Note: the PDK is modified. The flow below ran on IHP SG13G2 with a modified .lib file, in which the cells' delays, pin capacitances and power were randomly rescaled. The results are therefore not those of the original IHP SG13G2. The other PDK files (.lef, .gds, wire RC) are unchanged.

<file path="src/rtl/shtp_spi_responder_if.sv">
// ----------------------------------------------------------------------------
// shtp_spi_responder_if
// Signal bundle between the SHTP-over-SPI responder and its surroundings.
//   SPI pins     : cs_n, sclk, mosi (to responder), miso (from responder)
//   Handshake    : ps0_wake_n (to responder), int_n (from responder)
//   Load port    : load_valid/load_byte/load_last/load_ch in, load_ready/load_ovf out
//   Command port : cmd_valid/cmd_ch/cmd_len/cmd_trunc/cmd_rd_data out, cmd_rd_addr in
// Modports: slave = responder side, master = host / generator side.
// ----------------------------------------------------------------------------
interface shtp_spi_responder_if #(
  parameter int NUM_CH   = 6,
  parameter int RX_DEPTH = 32
);
  localparam int CH_W = (NUM_CH > 1) ? $clog2(NUM_CH) : 1;
  localparam int RA_W = $clog2(RX_DEPTH);

  logic            ps0_wake_n;
  logic            cs_n;
  logic            sclk;
  logic            mosi;
  logic            miso;
  logic            int_n;

  logic            load_valid;
  logic            load_ready;
  logic [7:0]      load_byte;
  logic            load_last;
  logic [CH_W-1:0] load_ch;
  logic            load_ovf;

  logic            cmd_valid;
  logic [7:0]      cmd_ch;
  logic [15:0]     cmd_len;
  logic            cmd_trunc;
  logic [RA_W-1:0] cmd_rd_addr;
  logic [7:0]      cmd_rd_data;

  modport slave (
    input  ps0_wake_n, cs_n, sclk, mosi,
    input  load_valid, load_byte, load_last, load_ch,
    input  cmd_rd_addr,
    output miso, int_n, load_ready, load_ovf,
    output cmd_valid, cmd_ch, cmd_len, cmd_trunc, cmd_rd_data
  );

  modport master (
    output ps0_wake_n, cs_n, sclk, mosi,
    output load_valid, load_byte, load_last, load_ch,
    output cmd_rd_addr,
    input  miso, int_n, load_ready, load_ovf,
    input  cmd_valid, cmd_ch, cmd_len, cmd_trunc, cmd_rd_data
  );
endinterface

</file>
<file path="src/rtl/shtp_spi_responder.sv">
// ----------------------------------------------------------------------------
// shtp_spi_responder
// SHTP-over-SPI slave emulating the BNO085 host interface. Frames payload
// bytes from a report generator into SHTP packets with per-channel sequence
// numbers, raises INT after a fixed delay, shifts the packet out in SPI
// mode 3 and captures the host's command bytes for the generator to read.
// Ports:
//   clk   : system clock (at least 8x SCLK)
//   rst_n : asynchronous active-low reset
//   bus   : shtp_spi_responder_if.slave (SPI pins, PS0/WAKE, INT, load
//           port, command port)
// ----------------------------------------------------------------------------
module shtp_spi_responder #(
  parameter int NUM_CH    = 6,
  parameter int TX_DEPTH  = 64,
  parameter int RX_DEPTH  = 32,
  parameter int INT_DELAY = 50
) (
  input  logic clk,
  input  logic rst_n,
  shtp_spi_responder_if.slave bus
);
  localparam int CH_W  = (NUM_CH > 1) ? $clog2(NUM_CH) : 1;
  localparam int TXW   = $clog2(TX_DEPTH);
  localparam int RA_W  = $clog2(RX_DEPTH);
  localparam int DLY_W = $clog2(INT_DELAY + 1);
  localparam logic [15:0]      PAY_MAX = 16'(TX_DEPTH - 4);
  localparam logic [15:0]      TX_LEN  = 16'(TX_DEPTH);
  localparam logic [15:0]      RX_MAX  = 16'(RX_DEPTH);
  localparam logic [DLY_W-1:0] DLY_LD  = DLY_W'(INT_DELAY - 1);

  // Pin synchronisers; bit [2] is the previous synchronised value for edges.
  logic [2:0] r_cs_s, r_sclk_s, r_wake_s;
  logic [1:0] r_mosi_s;

  always_ff @(posedge clk or negedge rst_n) begin
    if (!rst_n) begin
      r_cs_s   <= '1;
      r_sclk_s <= '1;
      r_wake_s <= '1;
      r_mosi_s <= '0;
    end else begin
      r_cs_s   <= {r_cs_s[1:0],   bus.cs_n};
      r_sclk_s <= {r_sclk_s[1:0], bus.sclk};
      r_wake_s <= {r_wake_s[1:0], bus.ps0_wake_n};
      r_mosi_s <= {r_mosi_s[0],   bus.mosi};
    end
  end

  logic w_cs_act, w_cs_fall, w_cs_rise, w_sclk_rise, w_sclk_fall, w_wake_fall, w_mosi;
  assign w_cs_act    = ~r_cs_s[1];
  assign w_cs_fall   =  r_cs_s[2] & ~r_cs_s[1];
  assign w_cs_rise   = ~r_cs_s[2] &  r_cs_s[1];
  assign w_sclk_rise = w_cs_act & ~r_sclk_s[2] &  r_sclk_s[1];
  assign w_sclk_fall = w_cs_act &  r_sclk_s[2] & ~r_sclk_s[1];
  assign w_wake_fall =  r_wake_s[2] & ~r_wake_s[1];
  // mosi goes through the same two flops as sclk, so it lines up with the rise.
  assign w_mosi      = r_mosi_s[1];

  logic [7:0]      r_tx_buf [TX_DEPTH];
  logic [7:0]      r_rx_buf [RX_DEPTH];
  logic [6:0]      r_rx_sh;
  logic [7:0]      r_seq    [NUM_CH];
  logic            r_pending;
  logic [15:0]     r_len;
  logic [CH_W-1:0] r_tx_ch;
  logic [CH_W-1:0] r_ld_ch;
  logic [15:0]     r_ld_n;
  logic            r_ovf;
  logic [2:0]      r_bit;
  logic [15:0]     r_byte_cnt;
  logic            r_miso;
  logic            r_int_n;
  logic            r_int_arm;
  logic [DLY_W-1:0] r_int_cnt;
  logic            r_cmd_valid;
  logic [7:0]      r_cmd_ch;
  logic [15:0]     r_cmd_len;
  logic            r_cmd_trunc;

  // Load-port decode
  logic            w_ld_ready, w_ld_fire, w_ld_store, w_ld_end;
  logic [CH_W-1:0] w_ld_ch;
  logic [15:0]     w_ld_len;
  logic [TXW-1:0]  w_wr_idx;
  assign w_ld_ready = ~r_pending & ~w_cs_act;
  assign w_ld_fire  = bus.load_valid & w_ld_ready;
  assign w_ld_store = w_ld_fire & (r_ld_n < PAY_MAX);
  assign w_ld_end   = w_ld_fire & bus.load_last;
  // Channel is taken from the first byte of the packet.
  assign w_ld_ch    = (r_ld_n == 16'd0) ? bus.load_ch : r_ld_ch;
  // A dropped final byte means the buffer is full: length is the whole buffer.
  assign w_ld_len   = w_ld_store ? (r_ld_n + 16'd5) : TX_LEN;
  assign w_wr_idx   = r_ld_n[TXW-1:0] + TXW'(4);

  // SPI decode
  logic       w_rx_done, w_tx_short;
  logic [7:0] w_tx_byte, w_rx_byte;
  logic [15:0] w_rx_len;
  logic       w_int_trig;
  assign w_rx_done  = w_sclk_rise & (r_bit == 3'd7);
  assign w_rx_byte  = {r_rx_sh, w_mosi};
  assign w_tx_byte  = r_tx_buf[r_byte_cnt[TXW-1:0]];
  assign w_tx_short = r_byte_cnt < r_len;
  assign w_rx_len   = {r_rx_buf[1], r_rx_buf[0]};
  // A failed read (CS rose early) re-arms INT for the resend.
  assign w_int_trig = w_ld_end | w_wake_fall | (w_cs_rise & r_pending & w_tx_short);

  // Buffers and shift register carry no reset.
  always_ff @(posedge clk) begin
    if (w_ld_store) r_tx_buf[w_wr_idx] <= bus.load_byte;
    if (w_ld_end) begin
      r_tx_buf[0] <= w_ld_len[7:0];
      r_tx_buf[1] <= w_ld_len[15:8];
      r_tx_buf[2] <= {{(8-CH_W){1'b0}}, w_ld_ch};
      r_tx_buf[3] <= r_seq[w_ld_ch];
    end
    if (w_sclk_rise) r_rx_sh <= {r_rx_sh[5:0], w_mosi};
    if (w_rx_done && (r_byte_cnt < RX_MAX)) r_rx_buf[r_byte_cnt[RA_W-1:0]] <= w_rx_byte;
  end

  always_ff @(posedge clk or negedge rst_n) begin
    if (!rst_n) begin
      for (int i = 0; i < NUM_CH; i++) r_seq[i] <= '0;
      r_pending   <= 1'b0;
      r_len       <= '0;
      r_tx_ch     <= '0;
      r_ld_ch     <= '0;
      r_ld_n      <= '0;
      r_ovf       <= 1'b0;
      r_bit       <= '0;
      r_byte_cnt  <= '0;
      r_miso      <= 1'b0;
      r_int_n     <= 1'b1;
      r_int_arm   <= 1'b0;
      r_int_cnt   <= '0;
      r_cmd_valid <= 1'b0;
      r_cmd_ch    <= '0;
      r_cmd_len   <= '0;
      r_cmd_trunc <= 1'b0;
    end else begin
      // Packet load
      r_ovf <= w_ld_fire & ~w_ld_store;
      if (w_ld_fire) begin
        if (r_ld_n == 16'd0) r_ld_ch <= bus.load_ch;
        if (bus.load_last) begin
          r_pending <= 1'b1;
          r_len     <= w_ld_len;
          r_tx_ch   <= w_ld_ch;
          r_ld_n    <= '0;
        end else if (w_ld_store) begin
          r_ld_n <= r_ld_n + 16'd1;
        end
      end

      // SPI bit/byte counters and MISO
      if (w_cs_fall || w_cs_rise) begin
        r_bit      <= '0;
        r_byte_cnt <= '0;
      end else if (w_sclk_rise) begin
        r_bit <= r_bit + 3'd1;
        if (r_bit == 3'd7 && r_byte_cnt != 16'hFFFF) r_byte_cnt <= r_byte_cnt + 16'd1;
      end
      if (w_cs_rise) r_miso <= 1'b0;
      else if (w_sclk_fall) r_miso <= (r_pending && w_tx_short) ? w_tx_byte[3'd7 - r_bit] : 1'b0;

      // Transaction end: TX completion and command capture
      r_cmd_valid <= 1'b0;
      if (w_cs_rise) begin
        if (r_pending && !w_tx_short) begin
          r_pending        <= 1'b0;
          r_seq[r_tx_ch]   <= r_seq[r_tx_ch] + 8'd1;
        end
        if (r_byte_cnt >= 16'd4) begin
          r_cmd_valid <= 1'b1;
          r_cmd_len   <= w_rx_len;
          r_cmd_ch    <= r_rx_buf[2];
          r_cmd_trunc <= r_byte_cnt < w_rx_len;
        end
      end

      // INT: delay counter; new triggers are ignored while counting or asserted
      if (w_cs_fall) r_int_n <= 1'b1;
      if (r_int_arm) begin
        if (r_int_cnt == '0) begin
          r_int_n   <= 1'b0;
          r_int_arm <= 1'b0;
        end else begin
          r_int_cnt <= r_int_cnt - 1'b1;
        end
      end else if (w_int_trig && r_int_n) begin
        r_int_arm <= 1'b1;
        r_int_cnt <= DLY_LD;
      end
    end
  end

  assign bus.miso        = r_miso;
  assign bus.int_n       = r_int_n;
  assign bus.load_ready  = w_ld_ready;
  assign bus.load_ovf    = r_ovf;
  assign bus.cmd_valid   = r_cmd_valid;
  assign bus.cmd_ch      = r_cmd_ch;
  assign bus.cmd_len     = r_cmd_len;
  assign bus.cmd_trunc   = r_cmd_trunc;
  assign bus.cmd_rd_data = r_rx_buf[bus.cmd_rd_addr];
endmodule

</file>
<file path="src/flat_wrapper.sv">
// flat-port wrapper written by rule: the top's interface ports become plain ports
module shtp_spi_responder_flat 
#(
  parameter int NUM_CH    = 6,
  parameter int TX_DEPTH  = 64,
  parameter int RX_DEPTH  = 32,
  parameter int INT_DELAY = 50
)
  (clk, rst_n, bus_ps0_wake_n, bus_cs_n, bus_sclk, bus_mosi, bus_load_valid, bus_load_byte, bus_load_last, bus_load_ch, bus_cmd_rd_addr, bus_miso, bus_int_n, bus_load_ready, bus_load_ovf, bus_cmd_valid, bus_cmd_ch, bus_cmd_len, bus_cmd_trunc, bus_cmd_rd_data);
  shtp_spi_responder_if #(.NUM_CH(NUM_CH), .RX_DEPTH(RX_DEPTH)) bus_i ();
  input  logic clk;
  input  logic rst_n;
  input wire logic [$bits(bus_i.ps0_wake_n)-1:0] bus_ps0_wake_n;
  input wire logic [$bits(bus_i.cs_n)-1:0] bus_cs_n;
  input wire logic [$bits(bus_i.sclk)-1:0] bus_sclk;
  input wire logic [$bits(bus_i.mosi)-1:0] bus_mosi;
  input wire logic [$bits(bus_i.load_valid)-1:0] bus_load_valid;
  input wire logic [$bits(bus_i.load_byte)-1:0] bus_load_byte;
  input wire logic [$bits(bus_i.load_last)-1:0] bus_load_last;
  input wire logic [$bits(bus_i.load_ch)-1:0] bus_load_ch;
  input wire logic [$bits(bus_i.cmd_rd_addr)-1:0] bus_cmd_rd_addr;
  output wire logic [$bits(bus_i.miso)-1:0] bus_miso;
  output wire logic [$bits(bus_i.int_n)-1:0] bus_int_n;
  output wire logic [$bits(bus_i.load_ready)-1:0] bus_load_ready;
  output wire logic [$bits(bus_i.load_ovf)-1:0] bus_load_ovf;
  output wire logic [$bits(bus_i.cmd_valid)-1:0] bus_cmd_valid;
  output wire logic [$bits(bus_i.cmd_ch)-1:0] bus_cmd_ch;
  output wire logic [$bits(bus_i.cmd_len)-1:0] bus_cmd_len;
  output wire logic [$bits(bus_i.cmd_trunc)-1:0] bus_cmd_trunc;
  output wire logic [$bits(bus_i.cmd_rd_data)-1:0] bus_cmd_rd_data;
  assign bus_i.ps0_wake_n = bus_ps0_wake_n;
  assign bus_i.cs_n = bus_cs_n;
  assign bus_i.sclk = bus_sclk;
  assign bus_i.mosi = bus_mosi;
  assign bus_i.load_valid = bus_load_valid;
  assign bus_i.load_byte = bus_load_byte;
  assign bus_i.load_last = bus_load_last;
  assign bus_i.load_ch = bus_load_ch;
  assign bus_i.cmd_rd_addr = bus_cmd_rd_addr;
  assign bus_miso = bus_i.miso;
  assign bus_int_n = bus_i.int_n;
  assign bus_load_ready = bus_i.load_ready;
  assign bus_load_ovf = bus_i.load_ovf;
  assign bus_cmd_valid = bus_i.cmd_valid;
  assign bus_cmd_ch = bus_i.cmd_ch;
  assign bus_cmd_len = bus_i.cmd_len;
  assign bus_cmd_trunc = bus_i.cmd_trunc;
  assign bus_cmd_rd_data = bus_i.cmd_rd_data;
  shtp_spi_responder #(.NUM_CH(NUM_CH), .TX_DEPTH(TX_DEPTH), .RX_DEPTH(RX_DEPTH), .INT_DELAY(INT_DELAY)) u_core (.clk(clk), .rst_n(rst_n), .bus(bus_i));
endmodule
</file>
<file path="config.mk">
export PLATFORM = ihp-sg13g2
export DESIGN_NAME = shtp_spi_responder_flat
export DESIGN_NICKNAME = d
export VERILOG_FILES = /design/src/rtl/shtp_spi_responder_if.sv /design/src/rtl/shtp_spi_responder.sv /design/src/flat_wrapper.sv
export SDC_FILE = /design/constraint.sdc
export NUM_CORES = 1
export LEC_CHECK = 0
export BUFFER_PORTS_ARGS = -buffer_cell sg13g2_buf_4
export CAP_MARGIN = 40
export CORE_MARGIN = 20
export CORE_UTILIZATION = 66
export CTS_CLUSTER_DIAMETER = 30
export DETAILED_ROUTE_END_ITERATION = 6
export LIB_FILES = /design/modified/sg13g2_stdcell_typ_1p20V_25C.lib
export PLACE_DENSITY = 0.83
export SYNTH_ARGS = -nofsm -noshare
export SYNTH_HDL_FRONTEND = slang
export SYNTH_SLANG_ARGS = --single-unit
export TNS_END_PERCENT = 50
</file>
<file path="constraint.sdc">
create_clock -name clk -period 4.7 [get_ports clk]
set_input_delay 1.175 -clock clk [delete_from_list [all_inputs] [get_ports clk]]
set_output_delay 1.175 -clock clk [all_outputs]
set_load 0.05 [all_outputs]
</file>
<file path="ihp-sg13g2_excerpts/config.mk">
# Some lines of ihp-sg13g2/config.mk
# The design's config.mk overrides what is set with ?=.
export DONT_USE_CELLS += \
sg13g2_lgcp_1 \
sg13g2_sighold \
sg13g2_slgcp_1 \
sg13g2_dfrbp_2
export MIN_ROUTING_LAYER    ?= Metal2
export MAX_ROUTING_LAYER    ?= Metal5
</file>
<file path="ihp-sg13g2_excerpts/tech.lef">
# Some lines of ihp-sg13g2/lef/sg13g2_tech.lef
LAYER Metal2
  TYPE ROUTING ;
  DIRECTION VERTICAL ;
  PITCH 0.48 ;
  WIDTH 0.20 ;
END Metal2
LAYER Metal3
  TYPE ROUTING ;
  DIRECTION HORIZONTAL ;
  PITCH 0.42 ;
  WIDTH 0.20 ;
END Metal3
LAYER Metal4
  TYPE ROUTING ;
  DIRECTION VERTICAL ;
  PITCH 0.48 ;
  WIDTH 0.20 ;
END Metal4
LAYER Metal5
  TYPE ROUTING ;
  DIRECTION HORIZONTAL ;
  PITCH 0.42 ;
  WIDTH 0.20 ;
END Metal5
# Some lines of ihp-sg13g2/lef/sg13g2_stdcell.lef
SITE CoreSite
  CLASS CORE ;
  SIZE 0.48 BY 3.78 ;
END CoreSite
</file>
<file path="ihp-sg13g2_excerpts/setRC.tcl">
# Some lines of ihp-sg13g2/setRC.tcl
# Resistance in kohm and capacitance in pF, per um of wire. Final timing uses extracted values instead.
set_layer_rc -layer Metal2 -resistance 2.53519E-03 -capacitance 1.69121E-04
set_layer_rc -layer Metal3 -resistance 1.54329E-03 -capacitance 1.82832E-04
set_layer_rc -layer Metal4 -resistance 6.31424E-04 -capacitance 1.66454E-04
set_layer_rc -layer Metal5 -resistance 6.84051E-04 -capacitance 8.57431E-05
set_wire_rc -signal -resistance 2.07259E-03 -capacitance 1.73072E-04
set_wire_rc -clock -resistance 2.48603E-03 -capacitance 1.44812E-04
</file>
<file path="ihp-sg13g2_excerpts/modified/cells.lib">
/* modified .lib: these are not the original PDK's values */
/* An excerpt, not the whole library; the values are the modified ones that the flow read. Cells:
   for some kinds of gate, the type with the most total area after synthesis (run 1). Some cells of
   the worst setup path after layout (run 1) are included. Delay tables are given for some arcs of
   that path, cut to the rows and columns near its slews and loads. Where several tables fit an
   arc's edges, the slowest sets its delay; tables that set no delay on this path are left out.
   Further tables are examples, with their first few index points only. Everything else is left out.
   */
/* /design/modified/sg13g2_stdcell_typ_1p20V_25C.lib (modified) */
library (sg13g2_stdcell_typ_1p20V_25C) {
  delay_model : table_lookup;
  capacitive_load_unit (1,pf);
  leakage_power_unit : "1pW";
  time_unit : "1ns";
  voltage_unit : "1V";
  input_threshold_pct_fall : 50;
  input_threshold_pct_rise : 50;
  nom_voltage : 1.2;
  output_threshold_pct_fall : 50;
  output_threshold_pct_rise : 50;
  slew_lower_threshold_pct_fall : 20;
  slew_lower_threshold_pct_rise : 20;
  slew_upper_threshold_pct_fall : 80;
  slew_upper_threshold_pct_rise : 80;
  power_lut_template (POWER_7x7ds1) {
    variable_1 : input_transition_time;
    variable_2 : total_output_net_capacitance;
  }
  lu_table_template (TIMING_DELAY_7x7ds1) {
    variable_1 : input_net_transition;
    variable_2 : total_output_net_capacitance;
  }
  power_lut_template (passive_POWER_7x1ds1) {
    variable_1 : input_transition_time;
  }
  cell (sg13g2_a22oi_1) {
    area : 10.8486;
    cell_leakage_power : 76.3758;
    pin (Y) {
      direction : "output";
      function : "!((A1*A2)+(B1*B2))";
      timing () {
        related_pin : "A1";
        timing_sense : negative_unate;
        timing_type : combinational;
        cell_rise (TIMING_DELAY_7x7ds1) {
          index_1 ("0.0186, 0.0966, 0.174");
          index_2 ("0.001, 0.0234, 0.039");
          values ( \
            "0.0594828, 0.204105, 0.303315", \
            "0.0902308, 0.240742, 0.340362", \
            "0.108516, 0.271237, 0.371748" \
          );
        }
      }
    }
    pin (A1) {
      direction : "input";
      capacitance : 0.00387951;
    }
    pin (A2) {
      direction : "input";
      capacitance : 0.00386961;
    }
    pin (B1) {
      direction : "input";
      capacitance : 0.00379734;
    }
    pin (B2) {
      direction : "input";
      capacitance : 0.00376924;
    }
  }
  cell (sg13g2_and2_1) {
    area : 9.072;
    cell_leakage_power : 89.4465;
    pin (X) {
      direction : "output";
      function : "(A*B)";
      timing () {
        related_pin : "A";
        timing_sense : positive_unate;
        timing_type : combinational;
        cell_rise (TIMING_DELAY_7x7ds1) {
          index_1 ("0.0186, 0.0966");
          index_2 ("0.001, 0.0234");
          values ( \
            "0.0828719, 0.168853", \
            "0.123109, 0.210306" \
          );
        }
      }
    }
    pin (A) {
      direction : "input";
      capacitance : 0.00266969;
    }
    pin (B) {
      direction : "input";
      capacitance : 0.00266293;
    }
  }
  cell (sg13g2_buf_1) {
    area : 7.2576;
    cell_leakage_power : 103.698;
    pin (X) {
      direction : "output";
      function : "A";
      timing () {
        related_pin : "A";
        timing_sense : positive_unate;
        timing_type : combinational;
        cell_rise (TIMING_DELAY_7x7ds1) {
          index_1 ("0.0966, 0.174, 0.3294");
          index_2 ("0.0648, 0.108, 0.18");
          values ( \
            "0.251455, 0.365773, 0.555917", \
            "0.271965, 0.386129, 0.576562", \
            "0.301907, 0.415938, 0.606186" \
          );
        }
      }
      internal_power () {
        related_pin : "A";
        rise_power (POWER_7x7ds1) {
          index_1 ("0.0186, 0.0966, 0.174");
          index_2 ("0.001, 0.0234");
          values ( \
            "0.00434296, 0.00465456", \
            "0.00413672, 0.00439212", \
            "0.00416559, 0.00435295" \
          );
        }
      }
    }
    pin (A) {
      direction : "input";
      capacitance : 0.00323665;
    }
  }
  cell (sg13g2_buf_4) {
    area : 14.5152;
    pin (X) {
      direction : "output";
      function : "A";
      timing () {
        related_pin : "A";
        timing_sense : positive_unate;
        timing_type : combinational;
        cell_fall (TIMING_DELAY_7x7ds1) {
          index_1 ("0.0186, 0.0966, 0.174, 0.3294");
          index_2 ("0.001, 0.0936, 0.156");
          values ( \
            "0.0593224, 0.120314, 0.153956", \
            "0.0948528, 0.156802, 0.190594", \
            "0.118299, 0.18223, 0.215991", \
            "0.151662, 0.220195, 0.254073" \
          );
        }
      }
    }
    pin (A) {
      direction : "input";
      capacitance : 0.00529407;
    }
  }
  cell (sg13g2_dfrbpq_1) {
    area : 48.9888;
    cell_leakage_power : 285.889;
    pin (Q) {
      direction : "output";
      function : "IQ";
      timing () {
        related_pin : "CLK";
        timing_sense : non_unate;
        timing_type : rising_edge;
        cell_rise (TIMING_DELAY_7x7ds1) {
          index_1 ("0.0186, 0.0966, 0.174");
          index_2 ("0.001, 0.0234");
          values ( \
            "0.176633, 0.250358", \
            "0.219088, 0.293463", \
            "0.248094, 0.322332" \
          );
        }
      }
    }
    pin (CLK) {
      direction : "input";
      capacitance : 0.00279738;
      internal_power () {
        rise_power (passive_POWER_7x1ds1) {
          index_1 ("0.0186, 0.0966");
          values ( \
            "0.00905838, 0.00874161" \
          );
        }
      }
    }
    pin (D) {
      direction : "input";
      capacitance : 0.00143382;
    }
    pin (RESET_B) {
      direction : "input";
      capacitance : 0.00513753;
    }
    ff (IQ,IQN) {
      clear : "RESET_B'";
      clocked_on : "CLK";
      next_state : "D";
    }
  }
  cell (sg13g2_inv_1) {
    area : 5.4432;
    cell_leakage_power : 47.2524;
    pin (Y) {
      direction : "output";
      function : "!(A)";
      timing () {
        related_pin : "A";
        timing_sense : negative_unate;
        timing_type : combinational;
        cell_rise (TIMING_DELAY_7x7ds1) {
          index_1 ("0.0186, 0.0966, 0.174");
          index_2 ("0.001, 0.0234");
          values ( \
            "0.0242663, 0.100178", \
            "0.0470034, 0.150307", \
            "0.058362, 0.190015" \
          );
        }
      }
    }
    pin (A) {
      direction : "input";
      capacitance : 0.00286745;
    }
  }
  cell (sg13g2_mux2_1) {
    area : 18.144;
    cell_leakage_power : 238.949;
    pin (X) {
      direction : "output";
      function : "(!S*A0)+(S*A1)";
      internal_power () {
        related_pin : "S";
        rise_power (POWER_7x7ds1) {
          index_1 ("0.0186, 0.0966, 0.174");
          index_2 ("0.001, 0.0234, 0.039");
          values ( \
            "0.0112552, 0.0117271, 0.0117612", \
            "0.0111419, 0.0115899, 0.0116624", \
            "0.0111032, 0.0114635, 0.0115398" \
          );
        }
      }
    }
    pin (A0) {
      direction : "input";
      capacitance : 0.00261372;
    }
    pin (A1) {
      direction : "input";
      capacitance : 0.00271153;
    }
    pin (S) {
      direction : "input";
      capacitance : 0.00474729;
    }
  }
  cell (sg13g2_mux4_1) {
    area : 38.1024;
    pin (X) {
      direction : "output";
      function : "(A0*(!S0*!S1))+(A1*(S0*!S1))+(A2*(!S0*S1))+(A3*(S0*S1))";
      timing () {
        related_pin : "S0";
        timing_sense : negative_unate;
        timing_type : combinational;
        when : "(A2 * !A3 * S1)";
        cell_fall (TIMING_DELAY_7x7ds1) {
          index_1 ("0.174, 0.3294, 0.6408");
          index_2 ("0.001, 0.0234");
          values ( \
            "0.257088, 0.336996", \
            "0.29388, 0.373598", \
            "0.348845, 0.428829" \
          );
        }
      }
    }
    pin (A0) {
      direction : "input";
      capacitance : 0.00261546;
    }
    pin (A1) {
      direction : "input";
      capacitance : 0.00259416;
    }
    pin (A2) {
      direction : "input";
      capacitance : 0.00261419;
    }
    pin (A3) {
      direction : "input";
      capacitance : 0.00267224;
    }
    pin (S0) {
      direction : "input";
      capacitance : 0.00775385;
    }
    pin (S1) {
      direction : "input";
      capacitance : 0.00471697;
    }
  }
  cell (sg13g2_nand2_1) {
    area : 7.2576;
    cell_leakage_power : 42.2477;
    pin (Y) {
      direction : "output";
      function : "!(A*B)";
      timing () {
        related_pin : "B";
        timing_sense : negative_unate;
        timing_type : combinational;
        cell_rise (TIMING_DELAY_7x7ds1) {
          index_1 ("0.0186, 0.0966");
          index_2 ("0.001, 0.0234, 0.039");
          values ( \
            "0.0219777, 0.0748967, 0.110835", \
            "0.0433564, 0.110783, 0.147751" \
          );
        }
      }
    }
    pin (A) {
      direction : "input";
      capacitance : 0.00274163;
    }
    pin (B) {
      direction : "input";
      capacitance : 0.00282921;
    }
  }
  cell (sg13g2_nor2_1) {
    area : 7.2576;
    cell_leakage_power : 39.8033;
    pin (Y) {
      direction : "output";
      function : "!(A+B)";
      timing () {
        related_pin : "A";
        timing_sense : negative_unate;
        timing_type : combinational;
        cell_rise (TIMING_DELAY_7x7ds1) {
          index_1 ("0.0186, 0.0966, 0.174");
          index_2 ("0.001, 0.0234, 0.039");
          values ( \
            "0.0411089, 0.169459, 0.257442", \
            "0.0642984, 0.199959, 0.288239", \
            "0.0768986, 0.226572, 0.315977" \
          );
        }
      }
    }
    pin (A) {
      direction : "input";
      capacitance : 0.00288865;
    }
    pin (B) {
      direction : "input";
      capacitance : 0.00277311;
    }
  }
  cell (sg13g2_o21ai_1) {
    area : 9.072;
    cell_leakage_power : 68.3856;
    pin (Y) {
      direction : "output";
      function : "!((A1+A2)*B1)";
      timing () {
        related_pin : "B1";
        timing_sense : negative_unate;
        timing_type : combinational;
        when : "(!A1 * A2)";
        cell_fall (TIMING_DELAY_7x7ds1) {
          index_1 ("0.0186, 0.0966");
          index_2 ("0.001, 0.0234");
          values ( \
            "0.0345017, 0.141726", \
            "0.0579901, 0.186343" \
          );
        }
      }
    }
    pin (A1) {
      direction : "input";
      capacitance : 0.003911;
    }
    pin (A2) {
      direction : "input";
      capacitance : 0.0038751;
    }
    pin (B1) {
      direction : "input";
      capacitance : 0.00372317;
    }
  }
  cell (sg13g2_or2_1) {
    area : 9.072;
    cell_leakage_power : 96.5118;
    pin (X) {
      direction : "output";
      function : "(A+B)";
      timing () {
        related_pin : "A";
        timing_sense : positive_unate;
        timing_type : combinational;
        cell_rise (TIMING_DELAY_7x7ds1) {
          index_1 ("0.0186, 0.0966, 0.174");
          index_2 ("0.001, 0.0234, 0.039");
          values ( \
            "0.0755314, 0.163937, 0.222137", \
            "0.125331, 0.214438, 0.272709", \
            "0.157446, 0.247718, 0.305934" \
          );
        }
      }
    }
    pin (A) {
      direction : "input";
      capacitance : 0.00246875;
    }
    pin (B) {
      direction : "input";
      capacitance : 0.00229712;
    }
  }
  cell (sg13g2_tiehi) {
    area : 7.2576;
    cell_leakage_power : 58.0661;
    pin (L_HI) {
      direction : "output";
      function : "1";
    }
  }
  cell (sg13g2_xnor2_1) {
    area : 14.5152;
    cell_leakage_power : 128.546;
    pin (Y) {
      direction : "output";
      function : "!(A^B)";
      timing () {
        related_pin : "A";
        timing_sense : non_unate;
        timing_type : combinational;
        cell_rise (TIMING_DELAY_7x7ds1) {
          index_1 ("0.0186, 0.0966, 0.174");
          index_2 ("0.001, 0.0234");
          values ( \
            "0.0500444, 0.171502", \
            "0.0753828, 0.201096", \
            "0.0911234, 0.226658" \
          );
        }
      }
    }
    pin (A) {
      direction : "input";
      capacitance : 0.0053407;
    }
    pin (B) {
      direction : "input";
      capacitance : 0.00483389;
    }
  }
}
</file>
The following results are with the modified .lib, not the original.
[The excerpt's cells in the synthesized netlist (run 1)]
Instances and area
  dfrbpq_1: count 913, area 44726.8 µm²
  mux2_1: count 918, area 16656.2 µm²
  mux4_1: count 170, area 6477.4 µm²
  buf_1: count 213, area 1545.9 µm²
  nand2_1: count 147, area 1066.9 µm²
  a22oi_1: count 66, area 716.0 µm²
  buf_4: count 47, area 682.2 µm²
  nor2_1: count 90, area 653.2 µm²
  o21ai_1: count 66, area 598.8 µm²
  and2_1: count 49, area 444.5 µm²
  xnor2_1: count 24, area 348.4 µm²
  inv_1: count 39, area 212.3 µm²
  or2_1: count 6, area 54.4 µm²
  tiehi: count 1, area 7.3 µm²
  other types (26): count 424, area 4450.7 µm²
  total: count 3173, area 78640.9 µm²

[Worst setup path after layout (run 1), arc by arc]
Loads are pin plus wire capacitance. Wire resistance can move a delay away from a plain table lookup.
Launch
  path type: input port to output port
  input arrival: 1.1750 ns
Arcs
  buf_4: pins A -> X, edge in and out rise -> rise, input wire delay 0.0001 ns, slew at the input 0.0001 ns, fanout 7, load capacitance 0.0710 pF, cell delay 0.1096 ns, arrival at the output 1.2847 ns
  buf_2: pins A -> X, edge in and out rise -> rise, input wire delay 0.0034 ns, slew at the input 0.0814 ns, fanout 7, load capacitance 0.0687 pF, cell delay 0.1769 ns, arrival at the output 1.4649 ns
  buf_1: pins A -> X, edge in and out rise -> rise, input wire delay 0.0031 ns, slew at the input 0.1386 ns, fanout 7, load capacitance 0.0828 pF, cell delay 0.3093 ns, arrival at the output 1.7774 ns
  mux4_1: pins S0 -> X, edge in and out rise -> fall, input wire delay 0.0011 ns, slew at the input 0.3227 ns, fanout 1, load capacitance 0.0079 pF, cell delay 0.3167 ns, arrival at the output 2.0952 ns
  mux4_1: pins A3 -> X, edge in and out fall -> fall, input wire delay 0.0001 ns, slew at the input 0.0561 ns, fanout 1, load capacitance 0.0067 pF, cell delay 0.2049 ns, arrival at the output 2.3002 ns
  nand2_1: pins B -> Y, edge in and out fall -> rise, input wire delay 0.0001 ns, slew at the input 0.0542 ns, fanout 1, load capacitance 0.0199 pF, cell delay 0.0817 ns, arrival at the output 2.3820 ns
  o21ai_1: pins B1 -> Y, edge in and out rise -> fall, input wire delay 0.0007 ns, slew at the input 0.0798 ns, fanout 1, load capacitance 0.0155 pF, cell delay 0.1328 ns, arrival at the output 2.5155 ns
  buf_4: pins A -> X, edge in and out fall -> fall, input wire delay 0.0004 ns, slew at the input 0.1502 ns, fanout 1, load capacitance 0.0526 pF, cell delay 0.1459 ns, arrival at the output 2.6618 ns
At the end point
  arrival: 2.6625 ns
  data required time: 3.5250 ns
  setup slack: 0.8625 ns

The following results are with the modified .lib, not the original.
==> impl_results.md, run 1 <==
- Largest family of logic cells by synthesized area: multiplexers
- Tot GR Track Use: 15.34%
- Synth Instances: 3173
- Most frequent cells in the layout: mux2_1 (918), dfrbpq_1 (913), tiehi (769), buf_16 (337), buf_1 (255)
- Design Area, Final: 100500 um^2
- WL per Instance: 40.89 um
- Metal2 WL: 95.56 mm
- Commonest non-fill, non-tap cell in the layout: mux2_1
- Layout area overhead: 27.74%
- Metal3 WL: 70.94 mm
- Die footprint: 148400 um^2
- Avg Vias per Cell: 6.934
- Simple-gate area share of the yosys netlist: 5.865%
- DRC: 0
- Root Buffer: buf_16
- Routed wl Metal4: 12.56 mm
- Number of slew-limit violations in the final report: 0
- # Post-CTS Setup Buffers: 0
- Post-synthesis compound-gate area fraction: 2.786%
- Initial antenna violation count: 0
- Largest net degree at the start of global routing: 17
- Synthesized flop and latch total: 913
- Drt first-iter violations: 2744
- Worst-Skew Late Latency: 440 ps
- Xor and xnor area share after synthesis: 0.6091%
- Share of cells above drive strength 1: 11.70%
- Nets: 4240
- Count of cell types in the netlist: 40
- Synth area leader: dfrbpq_1
- Worst Path Max Fanout: 7
- Die height: 385.2 um
- Fin crit share: 81.65%
- Num ports: 62
- Clock tree buffer depth: 4
- Hold Path Class: reg2reg
- CTS buffer count: 307
- Core Area: 117200 um^2
- Setup TNS: 0 ps
- Avg Cell Area, Syn: 24.79 um^2
- Reg clk slew, reported paths: 20 ps
- Peak VDD IR: 3814 uV
- Outcome: complete, but fails checks
- Initial core utilization: 67.08%
- CTS-repair resized insts: 0
- Peak Freq: 260.6 MHz
- RSZ-0062 raised after global routing: false
- GP Congestion: 0.5305
- Post-route ant nets: 0
- Top cells by area, synth: dfrbpq_1 (57%), mux2_1 (21%), mux4_1 (8.2%)
- Clock skew: 11.13 ps
- Sequential element share of the synthesized area: 56.87%
- Final min period: 3837 ps
- Synth top area share: 56.87%
- R2R Setup Slk: 1280 ps
- Port bufs: 61
- Multiplexer share of the synthesized area: 29.52%
- Setup violations, final: 0
- First-pass GRT wire length: 261.5 mm
- GRT overflow: 0
- Pleak: 1.841 uW
- CTS tree: built
- Endpoints failing hold: 0
- PwrDens: 222.0 nW/um^2
- Worst Setup End Kind: output pin
- # diodes: 0
- Pins over their fanout limit: 1
- Startpoint type of the worst setup path: input port
- Relative slew slack: 57.30%
- DR pass1 iterations: 5
- Die X: 385.2 um
- Row cnt: 90
- Routed WL: 179.3 mm
- Tap cells: 0
- Worst setup path category: in2out
- # H-tree levels: 6
- Failing checks: fanout limit
- Placed Area: 83810 um^2
- Req. time, crit path: 3520 ps
- Max-cap viol count: 0
- Worst Path Arrival: 2660 ps
- Netlist Area Pre-Place: 78640 um^2
- Vias in the first global route: 30555
- Clock sink total: 913
- Post-CTS Hold Fix Bufs: 0
- Yosys warnings: 1
- HPWL after DPL: 115.9 mm
- Worst Max-Slew Pin Slew: 1071 ps
- Via count: 30397
[flip-flops by register name, indices dropped and copies added (netlist names), 2 cells and up]
register and flops:
u_core.r_sclk_s 3, u_core.r_len 7, u_core.r_wake_s 3, u_core.r_tx_ch 3, u_core.r_byte_cnt 16, u_core.r_ld_ch 3, u_core.r_rx_buf 256, u_core.r_int_cnt 6
u_core.bus.cmd_ch 8, u_core.r_bit 3, u_core.r_seq 48, u_core.bus.cmd_len 16, u_core.r_cs_s 3, u_core.r_ld_n 16, u_core.r_mosi_s 2, u_core.r_tx_buf 506
u_core.r_rx_sh 7
[cell usage after synthesis]
master,n
a21o_1,21
a21oi_1,40
a21oi_2,2
a221oi_1,15
a22oi_1,66
and2_1,49
and3_1,4
and4_1,11
buf_1,213
buf_16,1
buf_2,88
buf_4,47
buf_8,4
dfrbpq_1,913
inv_1,39
inv_2,3
inv_4,1
mux2_1,918
mux2_2,4
mux4_1,170
nand2_1,147
nand2b_1,37
nand3_1,69
nand3b_1,8
nand4_1,25
nor2_1,90
nor2_2,2
nor2b_1,38
nor2b_2,2
nor3_1,25
nor3_2,2
nor4_1,6
nor4_2,4
o21ai_1,66
or2_1,6
or3_2,1
or4_1,2
tiehi,1
xnor2_1,24
xor2_1,9
[worst paths after layout]
path,startpoint,end,cells past startpoint
setup / recovery,bus_cmd_rd_addr[2],bus_cmd_rd_data[3],8
hold / removal,u_core.r_cs_s[0]$_DFF_PN1_,u_core.r_cs_s[1]$_DFF_PN1_,0
setup reg to reg,u_core.r_byte_cnt[1]$_DFFE_PN0P_,u_core.r_seq[5]$_DFFE_PN0P_,9
hold reg to reg,u_core.r_cs_s[0]$_DFF_PN1_,u_core.r_cs_s[1]$_DFF_PN1_,0
max in group asynchronous,rst_n,u_core.bus.cmd_ch[4]$_DFFE_PN0P_,5
min in group asynchronous,rst_n,u_core.r_ld_n[14]$_DFFE_PN0P_,1
[metrics by stage]
step / total power [uW] / hold slack [ps] / instances / setup slack, ps / utilization (%)
3_3_place_gp: 9307 / 209.5 / 3907 / 936.6 / 71.49
5_1_grt: 22660 / 213.4 / 4384 / 811.6 / 85.68
4_1_cts: 22200 / 207.2 / 4384 / 873.3 / 85.68
6_report: 22300 / 213.7 / 4384 / 862.5 / 85.68
2_1_floorplan: 9168 / 208.2 / 3941 / 903.4 / -
3_5_place_dp: 9339 / 209.3 / 3907 / 896.9 / 71.49
[logic make-up after synthesis]
kind of cell / Yosys count
simple gates: 528
mux: 1092
flops: 913
other cells: 1
buf+inv: 396
xor+xnor: 33
compound gates: 210
[power by group]
group	total (uW)	switching, uW	internal, uW
sequential	8760	59.6	8700
clock	12900	4670	8270
combinational	591	415	175
[routing by layer]
metal | share of wire, % | GRT usage [%]
Metal2 | 53 | 40.22
Metal3 | 40 | 21.71
Metal4 | 7.0 | 1.461
Metal5 | 0.11 | 0
[cell type report]
| cell class | instances | area, um^2 |
|---|---|---|
| fill | 2926 | 16790 |
| sequential | 913 | 44730 |
| clock buffer | 354 | 15690 |
| clock inverter | 123 | 956.2 |
| timing repair buffer | 319 | 2763 |
| inverter | 43 | 244.9 |
| multi-input combinational | 1863 | 30500 |
| tie | 769 | 5581 |
[critical path: stages]
cell and delay, ps:
buf_4 110, buf_2 180, buf_1 310, mux4_1 320
mux4_1 200, nand2_1 80, o21ai_1 130, buf_4 150
(Power assumes the default switching activity.)
==> run 2, diff against run 1 <==
--- a/config.mk
+++ b/config.mk
@@ -8,11 +8,11 @@
 export BUFFER_PORTS_ARGS = -buffer_cell sg13g2_buf_4
 export CAP_MARGIN = 40
 export CORE_MARGIN = 20
-export CORE_UTILIZATION = 66
+export CORE_UTILIZATION = 56
 export CTS_CLUSTER_DIAMETER = 30
 export DETAILED_ROUTE_END_ITERATION = 6
 export LIB_FILES = /design/modified/sg13g2_stdcell_typ_1p20V_25C.lib
-export PLACE_DENSITY = 0.83
+export PLACE_DENSITY = 0.75
 export SYNTH_ARGS = -nofsm -noshare
 export SYNTH_HDL_FRONTEND = slang
 export SYNTH_SLANG_ARGS = --single-unit
==> constraint.sdc (replaced) <==
create_clock -name clk -period 3.1 [get_ports clk]
set_input_delay 0.775 -clock clk [delete_from_list [all_inputs] [get_ports clk]]
set_output_delay 0.775 -clock clk [all_outputs]
set_load 0.05 [all_outputs]
The following results are with the modified .lib, not the original.
==> impl_results.md, run 2 (same netlist as run 1, synthesis figures left out) <==
- Fin crit share: 91.83%
- Req. time, crit path: 2320 ps (was 3520 ps)
- R2R Setup Slk: 510 ps (was 1280 ps)
- Peak Freq: 351.3 MHz
- # diodes: 0 (unchanged)
- Worst path cell trace: buf_4 -> buf_2 -> buf_1 -> mux4_1 -> nand2_1 -> nand3_1 -> o21ai_1 -> o21ai_1 -> buf_4 (was buf_4 -> buf_2 -> buf_1 -> mux4_1 -> mux4_1 -> nand2_1 -> o21ai_1 -> buf_4)
- Cells after DPL: 4016 (was 3907)
- # Post-CTS Setup Buffers: 0 (unchanged)
- GP Congestion: 0.4855 (was 0.5305)
- CTS tree: built (unchanged)
- Num ports: 62 (unchanged)
- Hold endpoint: u_core.r_wake_s[1]$_DFF_PN1_ (was u_core.r_cs_s[1]$_DFF_PN1_)
- Post-route ant nets: 0 (unchanged)
- Avg Vias per Cell: 6.242 (was 6.934)
- Reg clk slew, reported paths: 20 ps (about the same)
- Cell family with most CP delay: buffers and inverters (unchanged)
- First-pass GRT wire length: 237.0 mm (was 261.5 mm)
- Largest reg by FF count: u_core.r_tx_buf (unchanged)
- Outcome: complete, but fails checks (unchanged)
- Die X: 414.7 um (was 385.2 um)
- Clock sink total: 913 (unchanged)
- Number of slew-limit violations in the final report: 0 (unchanged)
- Die height: 414.7 um (was 385.2 um)
- Worst setup path category: in2out (unchanged)
- R2R Path End: u_core.bus.miso$_DFFE_PN0P_ (was u_core.r_seq[5]$_DFFE_PN0P_)
- Layout Cells excl Fill: 4511 (was 4384)
- GRT overflow: 0 (unchanged)
- Largest net degree at the start of global routing: 17 (unchanged)
- Tap cells: 0 (unchanged)
- Sw Share: 22.66% (was 23.09%)
- Routed WL: 160.6 mm (was 179.3 mm)
- # H-tree levels: 6 (unchanged)
- Root Buffer: buf_16 (unchanged)
- Failing checks: fanout limit (unchanged)
- Clock tree buffer depth: 4 (unchanged)
- Reg2reg start: u_core.r_byte_cnt[2]$_DFFE_PN0P_ (was u_core.r_byte_cnt[1]$_DFFE_PN0P_)
- Worst Max-Slew Pin Slew: 780.2 ps (was 1071 ps)
- Buf/Inv on CP: 4 (unchanged)
- Nets: 4367 (was 4240)
- DR pass1 iterations: 5 (unchanged)
- RSZ-0062 raised after global routing: false (unchanged)
- DRC: 0 (unchanged)
- Most frequent cells in the layout: mux2_1 (918), dfrbpq_1 (913), tiehi (769), buf_16 (337), buf_1 (336) (was mux2_1 (918), dfrbpq_1 (913), tiehi (769), buf_16 (337), buf_1 (255))
- Max-cap viol count: 0 (unchanged)
- Worst path slowest cell: buf_1 (was mux4_1)
- Endpoints failing hold: 0 (unchanged)
- Startpoint type of the worst setup path: input port (unchanged)
- Clk pwr share: 58.1% (about the same)
- Worst hold margin: 215.3 ps (was 213.7 ps)
- PwrDens: 332.2 nW/um^2 (was 222.0 nW/um^2)
- Initial antenna violation count: 0 (unchanged)
- Peak VDD IR: 11530 uV (was 3814 uV)
- Relative slew slack: 68.88% (was 57.30%)
- Setup violations, final: 0 (unchanged)
- Setup TNS: 0 ps (unchanged)
- Core Area: 138700 um^2 (was 117200 um^2)
- Worst Path Arrival: 2070 ps (was 2660 ps)
- HPWL after DPL: 113.3 mm (was 115.9 mm)
- Port bufs: 61 (unchanged)
- Worst Setup End Kind: output pin (unchanged)
- Pins over their fanout limit: 1 (unchanged)
- WL per Instance: 35.61 um (was 40.89 um)
- Reg2reg path depth: 10 (was 9)
- Share of cells above drive strength 1: 12.37% (was 11.70%)
- Worst-Skew Late Latency: 440 ps (about the same)
- Max FFs per register: 506 (unchanged)
- Pleak: 3.023 uW (was 1.841 uW)
- Initial core utilization: 56.70% (was 67.08%)
- Number of cells on the worst hold path: 0 (unchanged)
- Tot GR Track Use: 11.97% (was 15.34%)
- Hold Path Class: reg2reg (unchanged)
- Via count: 28157 (was 30397)
- Comb pwr share: 2.5% (was 2.7%)
- Worst path max stage delay: 230 ps (was 320 ps)
- Die footprint: 172000 um^2 (was 148400 um^2)
- Layout area overhead: 29.06% (was 27.74%)
- Vias in the first global route: 29626 (was 30555)
- Final min period: 2847 ps
- Internal: 26070 uW (was 17150 uW)
- Switching pwr: 7640 uW (was 5148 uW)
- Row cnt: 98 (was 90)
- Commonest non-fill, non-tap cell in the layout: mux2_1 (unchanged)
- Worst Path Max Fanout: 8 (was 7)
- CTS-repair resized insts: 0 (unchanged)
- Post-CTS Hold Fix Bufs: 0 (unchanged)
- Flop pwr share: 39.4% (was 39.3%)
- Clock skew: 19.23 ps (was 11.13 ps)
- Fillers: 5083 (was 2926)
- CTS buffer count: 325 (was 307)
- Util after Layout: 73.18% (was 85.68%)
- Drt first-iter violations: 1699 (was 2744)
- Hold wc startpoint: u_core.r_wake_s[0]$_DFF_PN1_ (was u_core.r_cs_s[0]$_DFF_PN1_)
-- run 2: changes by cell type in the layout (fill, tap and decap cells not counted) --
cell	previous run	this run
inv_8	2	0
buf_4	61	64
inv_2	39	55
buf_2	3	26
buf_1	255	336
inv_1	88	89
buf_8	17	22
-- run 2: how the worst max path moves through the flow --
stage                             from            endpoint  slack (ps)  depth (start not counted)
detailed placement  bus_cmd_rd_addr[2]  bus_cmd_rd_data[5]         290                          8
finish              bus_cmd_rd_addr[2]  bus_cmd_rd_data[6]         250                          9
CTS                 bus_cmd_rd_addr[2]  bus_cmd_rd_data[6]         250                          9
floorplan           bus_cmd_rd_addr[2]  bus_cmd_rd_data[3]         100                          7
global route        bus_cmd_rd_addr[2]  bus_cmd_rd_data[6]         160                          9
global placement    bus_cmd_rd_addr[2]  bus_cmd_rd_data[3]         300                          8
-- run 2: final cells by class --
| class | count | area [um^2] | area share, % |
|---|---|---|---|
| inverter | 43 | 244.9 | 0.2413 |
| clock buffer | 357 | 15760 | 15.53 |
| timing repair buffer | 428 | 3651 | 3.597 |
| tie | 769 | 5581 | 5.499 |
| clock inverter | 138 | 1041 | 1.026 |
| sequential | 913 | 44730 | 44.07 |
| multi-input combinational | 1863 | 30500 | 30.05 |
-- run 2: metal layers --
layer	track usage, %	vias to the layer above	wire [um]
Metal1	-	14099	-
Metal2	29.59	13227	84500
Metal3	18.78	809	69140
Metal4	0.5308	22	6589
Metal5	0.08281	-	406
-- run 2: stage by stage --
step                setup slack, ps  total power [uW]  area (um^2)
finish                        253.3             33720       101500
global route                  160.5             34400       101500
CTS                           245.9             33670       101500
detailed placement            288.9             14160        84700
global placement              302.1             14150        84700
floorplan                     103.4             13900        84220
-- run 2: power by group through the flow --
stage          registers [uW]  clock network [uW]  logic, uW
6_report                13300               19600        841
5_1_grt                 13300               20200        925
4_1_cts                 13300               19600        817
3_5_place_dp            13400                   0        804
3_3_place_gp            13400                   0        791
2_1_floorplan           13300                   0        593
==> run 3, diff against run 2 <==
--- a/config.mk
+++ b/config.mk
@@ -13,6 +13,7 @@
 export DETAILED_ROUTE_END_ITERATION = 6
 export LIB_FILES = /design/modified/sg13g2_stdcell_typ_1p20V_25C.lib
 export PLACE_DENSITY = 0.75
+export REMOVE_ABC_BUFFERS = 1
 export SYNTH_ARGS = -nofsm -noshare
 export SYNTH_HDL_FRONTEND = slang
 export SYNTH_SLANG_ARGS = --single-unit
The following results are with the modified .lib, not the original.
==> impl_results.md, run 3 (same netlist as run 1, synthesis figures left out) <==
- Outcome: complete, but fails checks (unchanged)
- Failing checks: fanout limit (unchanged)
- Pleak: 3.031 uW (was 3.023 uW)
- PnR worst setup slack: 220.7 ps (was 253.3 ps)
- Final min period: 2879 ps (was 2847 ps)
- Row cnt: 98 (unchanged)
- Fin crit share: 92.88% (was 91.83%)
- Initial antenna violation count: 0 (unchanged)
- CTS buffer count: 330 (was 325)
- Req. time, crit path: 2320 ps (about the same)
- Initial core utilization: 56.70% (unchanged)
- GRT overflow: 0 (unchanged)
- Nets: 4360 (was 4367)
- # H-tree levels: 6 (unchanged)
- Share of cells above drive strength 1: 11.65% (was 12.37%)
- Largest net degree at the start of global routing: 17 (unchanged)
- Fillers: 5122 (was 5083)
- Setup violations, final: 0 (unchanged)
- Metal3 WL: 67.52 mm (was 69.14 mm)
- Die footprint: 172000 um^2 (unchanged)
- Layout area overhead: 28.57% (was 29.06%)
- Pins over their fanout limit: 1 (unchanged)
- Core Area: 138700 um^2 (unchanged)
- Clock tree buffer depth: 4 (unchanged)
- Num ports: 62 (unchanged)
- Via count: 28264 (was 28157)
- Peak Freq: 347.3 MHz (was 351.3 MHz)
- Metal2 WL: 84.33 mm (was 84.50 mm)
- Max-cap viol count: 0 (unchanged)
- Drt first-iter violations: 1702 (was 1699)
- RSZ-0062 raised after global routing: false (unchanged)
- PwrDens: 330.1 nW/um^2 (was 332.2 nW/um^2)
- Worst Path Max Fanout: 8 (unchanged)
- Worst setup path category: in2out (unchanged)
- Startpoint type of the worst setup path: input port (unchanged)
- Util after Layout: 72.90% (was 73.18%)
- Clock sink total: 913 (unchanged)
- Hold Path Class: reg2reg (unchanged)
- Tot GR Track Use: 11.97% (about the same)
- Worst Path Arrival: 2100 ps (was 2070 ps)
- HPWL after DPL: 114.6 mm (was 113.3 mm)
- Cells after DPL: 4004 (was 4016)
- Endpoints failing hold: 0 (unchanged)
- Vias in the first global route: 29759 (was 29626)
- CTS-repair resized insts: 0 (unchanged)
- Relative slew slack: 70.78% (was 68.88%)
- # diodes: 0 (unchanged)
- Setup WS pre-CTS: 278.3 ps (was 288.9 ps)
- Worst Setup End Kind: output pin (unchanged)
- Die height: 414.7 um (unchanged)
- Commonest non-fill, non-tap cell in the layout: mux2_1 (unchanged)
- # Post-CTS Setup Buffers: 0 (unchanged)
- WL per Instance: 35.73 um (was 35.61 um)
- Most frequent cells in the layout: mux2_1 (918), dfrbpq_1 (913), tiehi (769), buf_16 (337), buf_1 (333) (was mux2_1 (918), dfrbpq_1 (913), tiehi (769), buf_16 (337), buf_1 (336))
- Largest reg by FF count: u_core.r_tx_buf (unchanged)
- Die X: 414.7 um (unchanged)
- Number of slew-limit violations in the final report: 0 (unchanged)
- DRC: 0 (unchanged)
- Routed WL: 160.6 mm (about the same)
- DR pass1 iterations: 5 (unchanged)
- CTS tree: built (unchanged)
- Routed wl Metal4: 8.690 mm (was 6.589 mm)
- Post-route ant nets: 0 (unchanged)
- Clock skew: 12.40 ps (was 19.23 ps)
- Tap cells: 0 (unchanged)
- Max FFs per register: 506 (unchanged)
- Layout Cells excl Fill: 4496 (was 4511)
- Worst-Skew Late Latency: 440 ps (about the same)
- First-pass GRT wire length: 237.0 mm (about the same)
- Post-CTS Hold Fix Bufs: 0 (unchanged)
- Avg Vias per Cell: 6.286 (was 6.242)
- Port bufs: 61 (unchanged)
- Worst Max-Slew Pin Slew: 732.7 ps (was 780.2 ps)
- Peak VDD IR: 6084 uV (was 11530 uV)
- Reg clk slew, reported paths: 20 ps (about the same)
- Root Buffer: buf_16 (unchanged)
- GP Congestion: 0.4792 (was 0.4855)
- Setup TNS: 0 ps (unchanged)
[run 3: cell types whose count changed in the layout (fill, tap and decap cells not counted), sizes merged]
| cell | change |
|---|---|
| buf | -23 |
| inv | +8 |
[run 3: layer usage]
metal / share of wire (%) / track usage (%)
Metal2: 52 / 30.12
Metal3: 42 / 18.12
Metal4: 5.4 / 0.8985
Metal5: 0.063 / 0
[run 3: path summary, 6_finish.rpt]
path	end	from	cells past startpoint	slack (ps)
max	bus_cmd_rd_data[3]	bus_cmd_rd_addr[2]	8	220
min	u_core.r_mosi_s[1]$_DFF_PN0_	u_core.r_mosi_s[0]$_DFF_PN0_	0	220
max reg2reg	u_core.bus.miso$_DFFE_PN0P_	u_core.r_byte_cnt[4]$_DFFE_PN0P_	9	580
min reg2reg	u_core.r_mosi_s[1]$_DFF_PN0_	u_core.r_mosi_s[0]$_DFF_PN0_	0	220
max in group asynchronous	u_core.bus.cmd_ch[1]$_DFFE_PN0P_	rst_n	4	1810
min in group asynchronous	u_core.r_tx_ch[2]$_DFFE_PN0P_	rst_n	2	770
[run 3: worst max-delay path: stages]
cell and delay, ps:
buf_4 120, buf_1 240, mux4_1 290, nand2b_1 50, a21oi_1 110, a21oi_1 240
o21ai_1 140, buf_4 130
[run 3: stage by stage]
stage / hold slack [ps] / instance area [um^2] / power [uW]
floorplan: 208.2 / 81050 / 13760
global placement: 209.4 / 84610 / 14170
detailed placement: 210.4 / 84610 / 14190
CTS: 212.2 / 101100 / 33340
global route: 223.8 / 101100 / 34050
finish: 216.8 / 101100 / 33380
[run 3: final cells by class]
class | instances | area, um^2 | area share, %
multi-input cells | 1863 | 30500 | 30.16
inverters | 43 | 244.9 | 0.2422
clock buffers | 346 | 15500 | 15.33
tie cells | 769 | 5581 | 5.520
flip-flops and latches | 913 | 44730 | 44.23
repair buffers | 416 | 3562 | 3.522
clock inverters | 146 | 1002 | 0.9905
[run 3: report_power, final]
group          total (uW)  internal, uW  switching, uW
clock               19200         12400           6860
sequential          13300         13200           82.4
combinational         858           272            586
total               33400         25900           7520
